`src/rtl/clk_div_cfg_pkg.sv`:
```
// Shared state encoding and default constants for the clock-divider configuration sequencer.
package clk_div_cfg_pkg;

    typedef enum logic [2:0] {
        IDLE,
        DRAIN,
        LOAD,
        RESUME,
        ACK
    } state_t;

    localparam int DEF_RATIO_W       = 8;
    localparam int DEF_SETTLE_CYC    = 4;
    localparam int DEF_DEFAULT_RATIO = 2;

endpackage

```
`src/rtl/clk_div_cfg_ctrl_rr_arbiter.sv`:
```
// Combinational round-robin arbiter: the first request at or above ptr, wrapping, wins.
module rr_arbiter #(
    parameter int N_REQ = 2,
    parameter int IDX_W = (N_REQ > 1) ? $clog2(N_REQ) : 1
) (
    input  logic [N_REQ-1:0] req,
    input  logic [IDX_W-1:0] ptr,
    output logic [N_REQ-1:0] gnt_oh,
    output logic [IDX_W-1:0] gnt_idx
);

    logic found;

    function automatic logic [IDX_W-1:0] wrap_idx(input logic [IDX_W-1:0] base, input int off);
        int s;
        s = int'(base) + off;
        if (s >= N_REQ) s = s - N_REQ;
        return IDX_W'(s);
    endfunction

    always_comb begin
        found   = 1'b0;
        gnt_idx = '0;
        gnt_oh  = '0;
        for (int i = 0; i < N_REQ; i++) begin
            if (!found && req[wrap_idx(ptr, i)]) begin
                found   = 1'b1;
                gnt_idx = wrap_idx(ptr, i);
            end
        end
        gnt_oh[gnt_idx] = found;
    end

endmodule

```
`src/rtl/clk_div_cfg_ctrl.sv`:
```
// Divider configuration sequencer: arbitrates ratio requests and applies them with a safe
// disable/settle/load/enable/settle/grant order. Optional lock input enabled by CLK_DIV_CFG_LOCK_EN.
module clk_div_cfg_ctrl
    import clk_div_cfg_pkg::*;
#(
    parameter int RATIO_W       = DEF_RATIO_W,
    parameter int N_REQ         = 2,
    parameter int SETTLE_CYC    = DEF_SETTLE_CYC,
    parameter int DEFAULT_RATIO = DEF_DEFAULT_RATIO
) (
    input  logic                     i_ref_clk,
    input  logic                     i_rst_n,
    input  logic [N_REQ-1:0]         i_req,
    input  logic [N_REQ*RATIO_W-1:0] i_req_ratio,
`ifdef CLK_DIV_CFG_LOCK_EN
    input  logic                     i_lock,
    output logic                     o_rej,
`endif
    output logic [N_REQ-1:0]         o_gnt,
    output logic                     o_busy,
    output logic                     o_clk_en,
    output logic [RATIO_W-1:0]       o_div_ratio
);

    localparam int IDX_W = (N_REQ > 1) ? $clog2(N_REQ) : 1;
    localparam int CNT_W = $clog2(SETTLE_CYC + 1);
    localparam logic [CNT_W-1:0]   CNT_LAST  = CNT_W'(SETTLE_CYC - 1);
    localparam logic [RATIO_W-1:0] RATIO_RST = RATIO_W'(DEFAULT_RATIO);

    state_t             state_reg;
    logic [CNT_W-1:0]   cnt_reg;
    logic [IDX_W-1:0]   ptr_reg;
    logic [IDX_W-1:0]   winner_reg;
    logic [RATIO_W-1:0] r_ratio_reg;

    logic [N_REQ-1:0]   arb_oh;
    logic [IDX_W-1:0]   arb_idx;
    logic [RATIO_W-1:0] sel_ratio;
    logic               lock_hit;

    rr_arbiter #(
        .N_REQ (N_REQ),
        .IDX_W (IDX_W)
    ) u_arb (
        .req     (i_req),
        .ptr     (ptr_reg),
        .gnt_oh  (arb_oh),
        .gnt_idx (arb_idx)
    );

    assign sel_ratio = i_req_ratio[int'(arb_idx)*RATIO_W +: RATIO_W];

`ifdef CLK_DIV_CFG_LOCK_EN
    assign lock_hit = i_lock;

    // Reject flag rides alongside the grant issued straight from IDLE.
    always_ff @(posedge i_ref_clk) begin
        if (!i_rst_n) o_rej <= 1'b0;
        else          o_rej <= (state_reg == IDLE) && (|i_req) && i_lock;
    end
`else
    assign lock_hit = 1'b0;
`endif

    always_ff @(posedge i_ref_clk) begin
        if (!i_rst_n) begin
            state_reg   <= IDLE;
            cnt_reg     <= '0;
            ptr_reg     <= '0;
            winner_reg  <= '0;
            r_ratio_reg <= RATIO_RST;
            o_div_ratio <= RATIO_RST;
            o_clk_en    <= 1'b1;
            o_gnt       <= '0;
            o_busy      <= 1'b0;
        end else begin
            o_gnt <= '0;
            case (state_reg)
                IDLE: begin
                    if (|i_req) begin
                        winner_reg  <= arb_idx;
                        r_ratio_reg <= sel_ratio;
                        cnt_reg     <= '0;
                        o_busy      <= 1'b1;
                        if (lock_hit || (sel_ratio == o_div_ratio)) begin
                            state_reg <= ACK;
                            o_gnt     <= arb_oh;
                        end else begin
                            state_reg <= DRAIN;
                            o_clk_en  <= 1'b0;
                        end
                    end
                end
                DRAIN: begin
                    if (cnt_reg == CNT_LAST) begin
                        state_reg   <= LOAD;
                        cnt_reg     <= '0;
                        // New ratio is visible for the whole LOAD cycle, while the enable is still low.
                        o_div_ratio <= r_ratio_reg;
                    end else begin
                        cnt_reg <= cnt_reg + 1'b1;
                    end
                end
                LOAD: begin
                    state_reg <= RESUME;
                    cnt_reg   <= '0;
                    o_clk_en  <= 1'b1;
                end
                RESUME: begin
                    if (cnt_reg == CNT_LAST) begin
                        state_reg <= ACK;
                        cnt_reg   <= '0;
                        o_gnt     <= N_REQ'(1) << winner_reg;
                    end else begin
                        cnt_reg <= cnt_reg + 1'b1;
                    end
                end
                ACK: begin
                    state_reg <= IDLE;
                    cnt_reg   <= '0;
                    o_busy    <= 1'b0;
                    ptr_reg   <= (winner_reg == IDX_W'(N_REQ - 1)) ? '0 : winner_reg + 1'b1;
                end
                default: begin
                    state_reg <= IDLE;
                    cnt_reg   <= '0;
                    o_busy    <= 1'b0;
                    o_clk_en  <= 1'b1;
                end
            endcase
        end
    end

endmodule

```
`config.mk`:
```
export PLATFORM = asap7
export DESIGN_NAME = clk_div_cfg_ctrl
export DESIGN_NICKNAME = d
export VERILOG_FILES = /design/src/rtl/clk_div_cfg_pkg.sv /design/src/rtl/clk_div_cfg_ctrl_rr_arbiter.sv /design/src/rtl/clk_div_cfg_ctrl.sv
export SDC_FILE = /design/constraint.sdc
export NUM_CORES = 1
export LEC_CHECK = 0
export BUFFER_PORTS_ARGS = -buffer_cell BUFx2_ASAP7_75t_R
export CAP_MARGIN = 0
export CORE_ASPECT_RATIO = 0.6
export CORE_MARGIN = 1.5
export CORE_UTILIZATION = 30
export CORNER = TC
export CTS_CLUSTER_SIZE = 16
export DETAILED_ROUTE_END_ITERATION = 8
export REMOVE_ABC_BUFFERS = 1
export SLEW_MARGIN = 10
export SYNTH_ARGS = -nofsm -noshare
export SYNTH_HDL_FRONTEND = slang
export SYNTH_HIERARCHICAL = 1
export SYNTH_MINIMUM_KEEP_SIZE = 0
export SYNTH_SLANG_ARGS = --single-unit
```
`constraint.sdc`:
```
# times in ps, capacitances in fF
create_clock -name i_ref_clk -period 385 [get_ports i_ref_clk]
set_clock_uncertainty 20 [all_clocks]
set_input_delay 57.75 -clock i_ref_clk [delete_from_list [all_inputs] [get_ports i_ref_clk]]
set_output_delay 57.75 -clock i_ref_clk [all_outputs]
set_load 5 [all_outputs]
```
==> flow_summary_export.csv, run 1 <==
group,metric,value,unit
layout,drive_gt1_frac,0.448,
layout,diodes,0,
drt,avgViaCountPerCell,6.06,
sta,period_share,0.869,
status,outcome,"finished, final reports clean",
logic_synthesis,synth_most_common_cell,"DFFHQNx1",
logic_synthesis,syn_inst,165,
place,dpl-instance-area,24.3,um2
global_routing,grt_pass1_vias,1270,
floorplanning,floorplan.rows,23,
power,power.leakage,0.0218,uW
drt,dr.pass1.iters,3,
cts,clock_latency,55,ps
power,p_per_area,7180,nW/um2
drt,drc,0,
floorplanning,start_util,0.319,
drt,drt_iter0_drc,22,
logic_synthesis,synth_comb_area_leader,"simple AND/OR/NAND/NOR gates",
critical_path,critPathKind,"register to register",
critical_path,critPathLaunchType,"register",
logic_synthesis,ys_seq_elements,28,
cts,holdBufCountCts,0,
place,portBuffers,31,
place,gp_congestion,0.479,
cts,cts_buffers,3,
sta,worstMarginPinSlew,147,ps
global_routing,track_usage,0.0377,
floorplanning,die-area,133,um2
sta,fin_setup_tns,0,ps
sta,fin_crit,335,ps
critical_path,worstPathRequired,412,ps
drt,vias,1443,
cts,cts_resized,0,
cts,cts_tree,"done",
global_routing,grt_pass1_wl,644,um
logic_synthesis,synth_xor_area_frac,0.0696,
logic_synthesis,synthTopCellsByArea,"DFFHQNx1 (38%), OA211x2 (8.6%), NAND2x1 (8.1%)",
layout,final_nets,213,
logic_synthesis,synth-simple-area-share,0.237,
power,ir_drop,2.95,mV
logic_synthesis,synth.largest_area_cell,"DFFHQNx1",
sta,holdWs,18.9,ps
worst_hold_path,hold_path.class,"input pin to register",
layout,stdcell_area,24.8,um2
floorplanning,ios,32,
logic_synthesis,async_flop_share,0,
cts,clkTransAtPathRegs,29,ps
logic_synthesis,netlist_area,21.6,um2
floorplanning,fp.coreArea,67.7,um2
drt,drt-wirelength-per-cell,1.73,um
layout,final_util,0.365,
cts,cts_setup_buffers,0,
logic_synthesis,synthAdderAreaFrac,0,
sta,finalHoldViolations,0,
sta,maxSlewHeadroom,0.540,
logic_synthesis,synth_top_area_frac,0.378,
logic_synthesis,synth_compound_area_frac,0.220,
sta,max_freq,2990,MHz
sta,slew_viol_final,0,
layout,area_growth,14.7,%
critical_path,end_kind,"register",
drt,ant_nets,0,
logic_synthesis,synthTopCellsByCount,"DFFHQNx1 (28), NAND2x1 (20), INVx1 (18), OA211x2 (16), AO21x1 (11)",
logic_synthesis,synthDistinctLibCells,27,
layout,n_fill_cell,337,
cts,clock_path_buffers,2,
logic_synthesis,yosysSeqAreaShare,0.378,
critical_path,cp_max_fo,11,
cts,clkSinkCount,28,
logic_synthesis,ys.warnings.count,33,
global_routing,grt_max_degree,28,
place,dp_hpwl,327,um
cts,h-tree-depth,1,
sta,finalSetupViolCount,0,
run,maxCapViolations,0,
floorplanning,fp.dieW,13.9,um
critical_path,worstPathArrival,362,ps
drt,wl,412,um
sta,rsz0062_at_grt,"no",
global_routing,grt-ovfl-total,0,
floorplanning,die_h,9.57,um
cts,clockRootBuffer,"BUFx4",
logic_synthesis,synthFlopType,"DFFHQNx1",
logic_synthesis,syn-mean-instance-area,0.131,um2
## layout make-up
cell class                 instances  area [um2]  share of cell area
multi-input combinational        105        11.4               0.459
sequential                        28        8.16               0.330
timing repair buffer              33        2.43              0.0984
tap                               46        1.34              0.0542
inverter                          22        1.04              0.0418
clock buffer                       4       0.423              0.0171
## final timing paths
kind	cells after the start	endpoint	slack (ps)	start
setup / recovery	8	o_gnt[0]	50	ptr_reg
hold / removal	3	o_gnt[0]	19	i_req[1]
setup reg to reg	8	o_gnt[0]	50	ptr_reg
hold reg to reg	3	o_div_ratio[1]	45	r_ratio_reg[1]
## where the power goes
part,switching (uW),internal (uW)
combinational,17.8,18.9
clock,26.2,19.0
sequential,4.23,91.6
## placed cells by master, fill, tap and decap left out
master and n:
INVx3 1, NAND2x2 1, XNOR2x2 5, OR3x1 2
INVx2 3, AND5x2 1, OA211x2 16, XNOR2x1 4
DFFHQNx1 28, AND4x1 4, AND2x2 9, BUFx2 31
BUFx3 2, NOR2x1 2, AO32x2 2, AO21x2 4
OAI21x1 4, AOI21x1 4, BUFx4f 1, BUFx4 3
AND3x1 8, AO21x1 11, OA21x2 3, AND2x4 4
NAND2x1 20, OR4x1 1, INVx1 18
## critical path, stage by stage, from the launching register on
cell,delay [ps]
DFFHQNx1,55
INVx1,17
OA21x2,43
INVx3,24
AO21x2,28
XNOR2x1,22
AND4x1,34
AND5x2,48
AO32x2,31
## routing by layer
metal	vias to the layer above	wire [um]	part of all wire	GRT usage
M4	15	36	0.087	0.0193
M2	754	219	0.53	0.104
M5	0	16	0.039	0.00889
M1	598	-	-	-
M3	76	140	0.34	0.0534
M6	0	0	0	0
M7	-	0	0	0
## metrics by stage
step | cells | power [uW] | worst slack (ps)
5_1_grt | 238 | 183 | 39.9
6_report | 238 | 178 | 50.4
2_1_floorplan | 155 | 127 | 68.0
4_1_cts | 238 | 179 | 50.7
3_5_place_dp | 234 | 136 | 30.6
3_3_place_gp | 234 | 137 | 36.2
## logic make-up after synthesis
kind of cell,count (synthesis)
AOI/OAI and AO/OA,44
and+or+nand+nor,52
xor gates and xnor gates,9
buffers and inverters,32
DFF,28
Power figures use the tool's default switching activity.
==> inputs of run 2 (changes only) <==
--- a/config.mk
+++ b/config.mk
@@ -5,6 +5,7 @@
 export SDC_FILE = /design/constraint.sdc
 export NUM_CORES = 1
 export LEC_CHECK = 0
+export ABC_AREA = 1
 export BUFFER_PORTS_ARGS = -buffer_cell BUFx2_ASAP7_75t_R
 export CAP_MARGIN = 0
 export CORE_ASPECT_RATIO = 0.6
@@ -13,6 +14,7 @@
 export CORNER = TC
 export CTS_CLUSTER_SIZE = 16
 export DETAILED_ROUTE_END_ITERATION = 8
+export PLACE_DENSITY = 0.58
 export REMOVE_ABC_BUFFERS = 1
 export SLEW_MARGIN = 10
 export SYNTH_ARGS = -nofsm -noshare
==> run 2 against run 1 <==
Synthesized area up 37%. Die area up 27%. Maximum frequency up 0.81%. First-iteration DRC count down 45%. Clock-buffer cell count unchanged. Clock power up 2%. Critical endpoint is now o_clk_en.
==> flow_summary_export.csv, run 2 <==
group,metric,value,unit
status,outcome,"finished, final reports clean",
sta,fin_crit,332,ps
critical_path,critPathKind,"register to register",
logic_synthesis,yosysSeqAreaShare,0.275,
critical_path,worstPathCellList,"INVx1 -> INVx1 -> AOI21x1 -> BUFx6f -> INVx5 -> NOR2x1 -> OAI21x1 -> NAND2x1 -> NOR2x1 -> NAND2x1 -> NOR2x2 -> AOI21x1 -> OAI21x1",
sta,maxSlewHeadroom,0.700,
floorplanning,start_util,0.306,
critical_path,cp_max_fo,30,
critical_path,worstPathRequired,420,ps
place,dp_hpwl,488,um
logic_synthesis,synth_most_common_cell,"NAND2x1",
layout,area_growth,11.0,%
logic_synthesis,synthDistinctLibCells,25,
layout,final_common_cell,"NAND2x1",
critical_path,cpPeakStageDelay,54,ps
logic_synthesis,synth_top_area_frac,0.275,
critical_path,r2r_setup_slack,53,ps
critical_path,rr_worst_depth,13,
cts,clock_latency,56,ps
cts,holdBufCountCts,0,
logic_synthesis,syn-mean-instance-area,0.111,um2
sta,finalHoldViolations,0,
sta,slew_viol_final,0,
drt,wl,606,um
drt,drt_iter0_drc,12,
layout,fin_cells,350,
critical_path,crit_slowest_cell,"DFFHQNx1",
logic_synthesis,synthFlopType,"DFFHQNx1",
global_routing,grt-ovfl-total,0,
power,power.leakage,0.0261,uW
sta,period_share,0.862,
cts,cts_resized,0,
cts,clkTransAtPathRegs,30,ps
layout,final_nets,315,
drt,avgViaCountPerCell,6.12,
floorplanning,fp.coreArea,96.8,um2
drt,wl_m4,60,um
cts,cts_setup_buffers,0,
layout,layout.area.seq,8.16,um2
logic_synthesis,ys.warnings.count,33,
critical_path,timing.rr.start,"ptr_reg",
run,maxCapViolations,0,
floorplanning,fp.dieW,15.8,um
drt,route.m3.wl,237,um
cts,clock_path_buffers,2,
layout,multiInputGateArea,18.2,um2
drt,drt-m2-wl,291,um
logic_synthesis,netlist_area,29.6,um2
sta,finalSetupViolCount,0,
global_routing,grt_pass1_wl,958,um
cts,clockRootBuffer,"BUFx4",
logic_synthesis,synth_xor_area_frac,0,
place,dpl-instance-area,32.5,um2
worst_hold_path,hold_path.class,"input pin to register",
layout,n_fill_cell,478,
cts,cts_buffers,3,
logic_synthesis,synth.largest_area_cell,"DFFHQNx1",
sta,fin_ws,53.1,ps
logic_synthesis,synth_comb_area_leader,"simple AND/OR/NAND/NOR gates",
critical_path,crit_family,"simple AND/OR/NAND/NOR gates",
layout,drive_gt1_frac,0.259,
power,ir_drop,2.00,mV
sta,worstMarginPinSlew,95.9,ps
logic_synthesis,syn_inst,266,
critical_path,critPathLaunchType,"register",
critical_path,worstPathArrival,367,ps
place,place_inst,346,
logic_synthesis,synth-simple-area-share,0.341,
drt,drc,0,
layout,layout_common_cells,"NAND2x1 (41), NOR2x1 (37), INVx1 (36)",
floorplanning,die-area,169,um2
worst_hold_path,hold_start,"i_rst_n",
logic_synthesis,synthTopCellsByArea,"DFFHQNx1 (28%), OAI21x1 (12%), NAND2x1 (12%)",
cts,clkSinkCount,28,
logic_synthesis,synthAdderAreaFrac,0,
logic_synthesis,synth_compound_area_frac,0.271,
sta,holdWs,24.4,ps
place,place_ws,49.9,ps
place,portBuffers,31,
place,gp_congestion,0.504,
global_routing,grt_max_degree,31,
critical_path,end_kind,"register",
floorplanning,floorplan.rows,28,
critical_path,crit_buf_inv,4,
worst_hold_path,worst_hold_path.endpoint,"cnt_reg[1]",
drt,drt-wirelength-per-cell,1.73,um
layout,stdcell_area,32.9,um2
sta,max_freq,3010,MHz
logic_synthesis,ys_seq_elements,28,
global_routing,track_usage,0.0454,
worst_hold_path,hold_depth,2,
sta,rsz0062_at_grt,"no",
critical_path,rr_endpoint,"o_clk_en",
logic_synthesis,synthTopCellsByCount,"NAND2x1 (41), NOR2x1 (37), INVx1 (36), OAI21x1 (31), DFFHQNx1 (28)",
floorplanning,ios,32,
drt,ant_nets,0,
layout,diodes,0,
cts,h-tree-depth,1,
floorplanning,die_h,10.7,um
logic_synthesis,async_flop_share,0,
drt,dr.pass1.iters,2,
drt,vias,2142,
global_routing,grt_pass1_vias,1970,
power,p_per_area,7090,nW/um2
cts,cts_tree,"done",
==> run 2: report_power, final <==
| part | internal [uW] | total [uW] | switching (uW) |
|---|---|---|---|
| clock | 19.0 | 45.9 | 26.9 |
| combinational | 33.3 | 83.3 | 50.0 |
| sequential | 98.6 | 104 | 5.42 |
==> run 2: cell type report <==
type                    count  share of cell area
repair buffers             32              0.0731
multi-input cells         186               0.552
inverters                  44              0.0643
flip-flops and latches     28               0.248
clock buffers               4              0.0129
well taps                  56              0.0496
==> run 2: worst register-to-register path: cells and delay by family (launching register included) <==
kind	cells	stage delay (ps)
compound gates	4	56
buf+inv	4	105
flops	1	54
simple gates	5	96
==> run 2: worst max-delay path by stage <==
stage	startpoint	end	slack (ps)	cells past startpoint
final	ptr_reg	o_clk_en	53	13
after global routing	ptr_reg	o_clk_en	42	13
after CTS	ptr_reg	o_clk_en	60	13
after detailed placement	i_req[1]	o_clk_en	50	13
after global placement	i_req[1]	o_clk_en	54	13
after floorplan	ptr_reg	o_clk_en	-0.7	12
==> run 2: cell families after synthesis <==
group           count (synthesis)
buf+inv                        52
flops                          28
compound gates                 73
simple gates                  113
==> run 2: metrics by stage <==
stage	setup TNS (ps)	util	power, uW
final	0	0.340	233
after global routing	0	0.340	242
after floorplan	-0.924	-	176
after global placement	0	0.336	191
after detailed placement	0	0.336	191
after CTS	0	0.340	235
==> run 2: per-layer routing <==
layer,global-route usage,up-vias,part of all wire
M2,0.118,1133,0.48
M1,-,897,-
M4,0.0213,15,0.099
M3,0.0727,97,0.39
M5,0.0100,0,0.026
M6,0,0,0
M7,0,-,0
==> inputs of run 3 (changes only) <==
--- a/config.mk
+++ b/config.mk
@@ -9,12 +9,12 @@
 export BUFFER_PORTS_ARGS = -buffer_cell BUFx2_ASAP7_75t_R
 export CAP_MARGIN = 0
 export CORE_ASPECT_RATIO = 0.6
-export CORE_MARGIN = 1.5
+export CORE_MARGIN = 1
 export CORE_UTILIZATION = 30
 export CORNER = TC
 export CTS_CLUSTER_SIZE = 16
 export DETAILED_ROUTE_END_ITERATION = 8
-export PLACE_DENSITY = 0.58
+export PLACE_DENSITY = 0.48
 export REMOVE_ABC_BUFFERS = 1
 export SLEW_MARGIN = 10
 export SYNTH_ARGS = -nofsm -noshare
==> run 3 against run 2 <==
Hold slack better by 1.6 ps. Core utilization decreased by 0.12 points. Register-to-register slack gained 6 ps. Clock-buffer cell count down 1. Die area shrank 15%. Sequential power is essentially flat. First-iteration DRC count grew to 3.8 times the previous value. Routed wire length shrank 3.5%.
==> flow_summary_export.csv, run 3 (synthesis gave the netlist of run 2 again) <==
group,metric,value,unit
drt,dr.pass1.iters,3,
drt,ant_nets,0,
sta,slew_viol_final,0,
critical_path,end_kind,"register",
power,p_per_area,6950,nW/um2
power,totalPowerFinal,228,uW
power,p_seq_frac,0.456,
sta,worstMarginPinSlew,92.8,ps
drt,drt-wirelength-per-cell,1.68,um
critical_path,critPathLaunchType,"register",
global_routing,grt_pass1_vias,1901,
power,power_frac_clock,0.177,
cts,h-tree-depth,1,
layout,final_util,0.339,
critical_path,critPathKind,"register to register",
global_routing,grt_max_degree,31,
floorplanning,fp.coreArea,96.8,um2
layout,drive_gt1_frac,0.256,
critical_path,worstPathRequired,421,ps
cts,cts_setup_buffers,0,
layout,final_common_cell,"NAND2x1",
layout,final_nets,315,
cts,clkTransAtPathRegs,28,ps
sta,max_freq,3070,MHz
worst_hold_path,hold_path.class,"input pin to register",
place,portBuffers,31,
drt,drc,0,
cts,clockRootBuffer,"BUFx4",
cts,clkSinkCount,28,
sta,fin_crit,326,ps
drt,wl_m4,44,um
cts,clock_latency,56,ps
cts,clock_path_buffers,2,
status,outcome,"finished, final reports clean",
layout,area_growth,10.6,%
power,power.switching,81.5,uW
cts,holdBufCountCts,0,
power,p_int,146,uW
floorplanning,die-area,144,um2
power,switching_share,0.358,
global_routing,grt_pass1_wl,953,um
power,ir_drop,1.66,mV
power,power.leakage,0.0260,uW
floorplanning,die_h,9.70,um
sta,finalSetupViolCount,0,
global_routing,track_usage,0.0516,
drt,drt-m2-wl,315,um
drt,route.m3.wl,211,um
critical_path,worstPathArrival,362,ps
place,gp_congestion,0.534,
cts,cts_tree,"done",
layout,layout_common_cells,"NAND2x1 (41), NOR2x1 (37), INVx1 (36)",
floorplanning,fp.dieW,14.8,um
drt,avgViaCountPerCell,5.96,
critical_path,cp_max_fo,30,
drt,vias,2079,
run,maxCapViolations,0,
floorplanning,ios,32,
sta,finalHoldViolations,0,
floorplanning,start_util,0.306,
sta,rsz0062_at_grt,"no",
power,combPwrFrac,0.367,
critical_path,r2r_setup_slack,59,ps
drt,drt_iter0_drc,46,
cts,cts_buffers,3,
sta,period_share,0.847,
floorplanning,floorplan.rows,28,
global_routing,grt-ovfl-total,0,
cts,cts_resized,0,
drt,wl,585,um
layout,diodes,0,
sta,maxSlewHeadroom,0.710,
place,dp_hpwl,461,um
[run 3: cell types whose count changed in the layout (fill, tap and decap cells not counted), sizes merged]
cell	before	now
BUF	36	35
[run 3: power groups by stage]
| stage | Combinational (uW) | Sequential [uW] | Clock (uW) |
|---|---|---|---|
| final | 83.5 | 104 | 40.3 |
| after global placement | 84.4 | 108 | 0 |
| after floorplan | 69.1 | 107 | 0 |
| after global routing | 88.3 | 104 | 44.5 |
| after CTS | 84.1 | 104 | 41.6 |
| after detailed placement | 83.9 | 108 | 0 |
[run 3: metrics by stage]
stage               instances  hold slack [ps]  cell area, um2  setup slack, ps  setup TNS, ps
floorplan                 258             30.1            28.4           -0.690         -0.924
global placement          346             33.5            32.5             46.0              0
detailed placement        346             33.3            32.5             45.6              0
CTS                       349             26.3            32.8             57.4              0
global route              349             25.0            32.8             43.6              0
finish                    349             25.9            32.8             58.9              0
[run 3: final cells by class]
cell class | instances | area [um2]
clock buffer | 3 | 0.306
fill | 505 | 64.0
inverter | 44 | 2.11
tap | 56 | 1.63
sequential | 28 | 8.16
timing repair buffer | 32 | 2.41
multi-input combinational | 186 | 18.2
[run 3: metal layers]
metal | up-vias | share of wire | global-route usage
M7 | - | 0 | 0
M6 | 0 | 0 | 0
M5 | 0 | 0.024 | 0.0120
M4 | 14 | 0.075 | 0.0202
M3 | 89 | 0.36 | 0.0745
M2 | 1080 | 0.54 | 0.148
M1 | 896 | - | -
[run 3: worst paths after layout]
| kind | cells after the start | startpoint | end |
|---|---|---|---|
| worst max-delay path | 13 | ptr_reg | o_gnt[1] |
| worst max register to register | 13 | ptr_reg | o_gnt[1] |
| worst min register to register | 1 | o_clk_en | o_clk_en |
| worst min-delay path | 2 | i_rst_n | cnt_reg[1] |
[run 3: worst max-delay path, cell delays in order, from the launching register on]
cell and delay, ps:
DFFHQNx1 53, INVx1 19, INVx1 13, AOI21x1 15
BUFx6f 36, INVx5 25, NOR2x1 22, OAI21x1 14
NAND2x1 18, NOR2x1 16, NAND2x1 20, NOR2x2 20
NAND2x1 16, AOI21x1 10
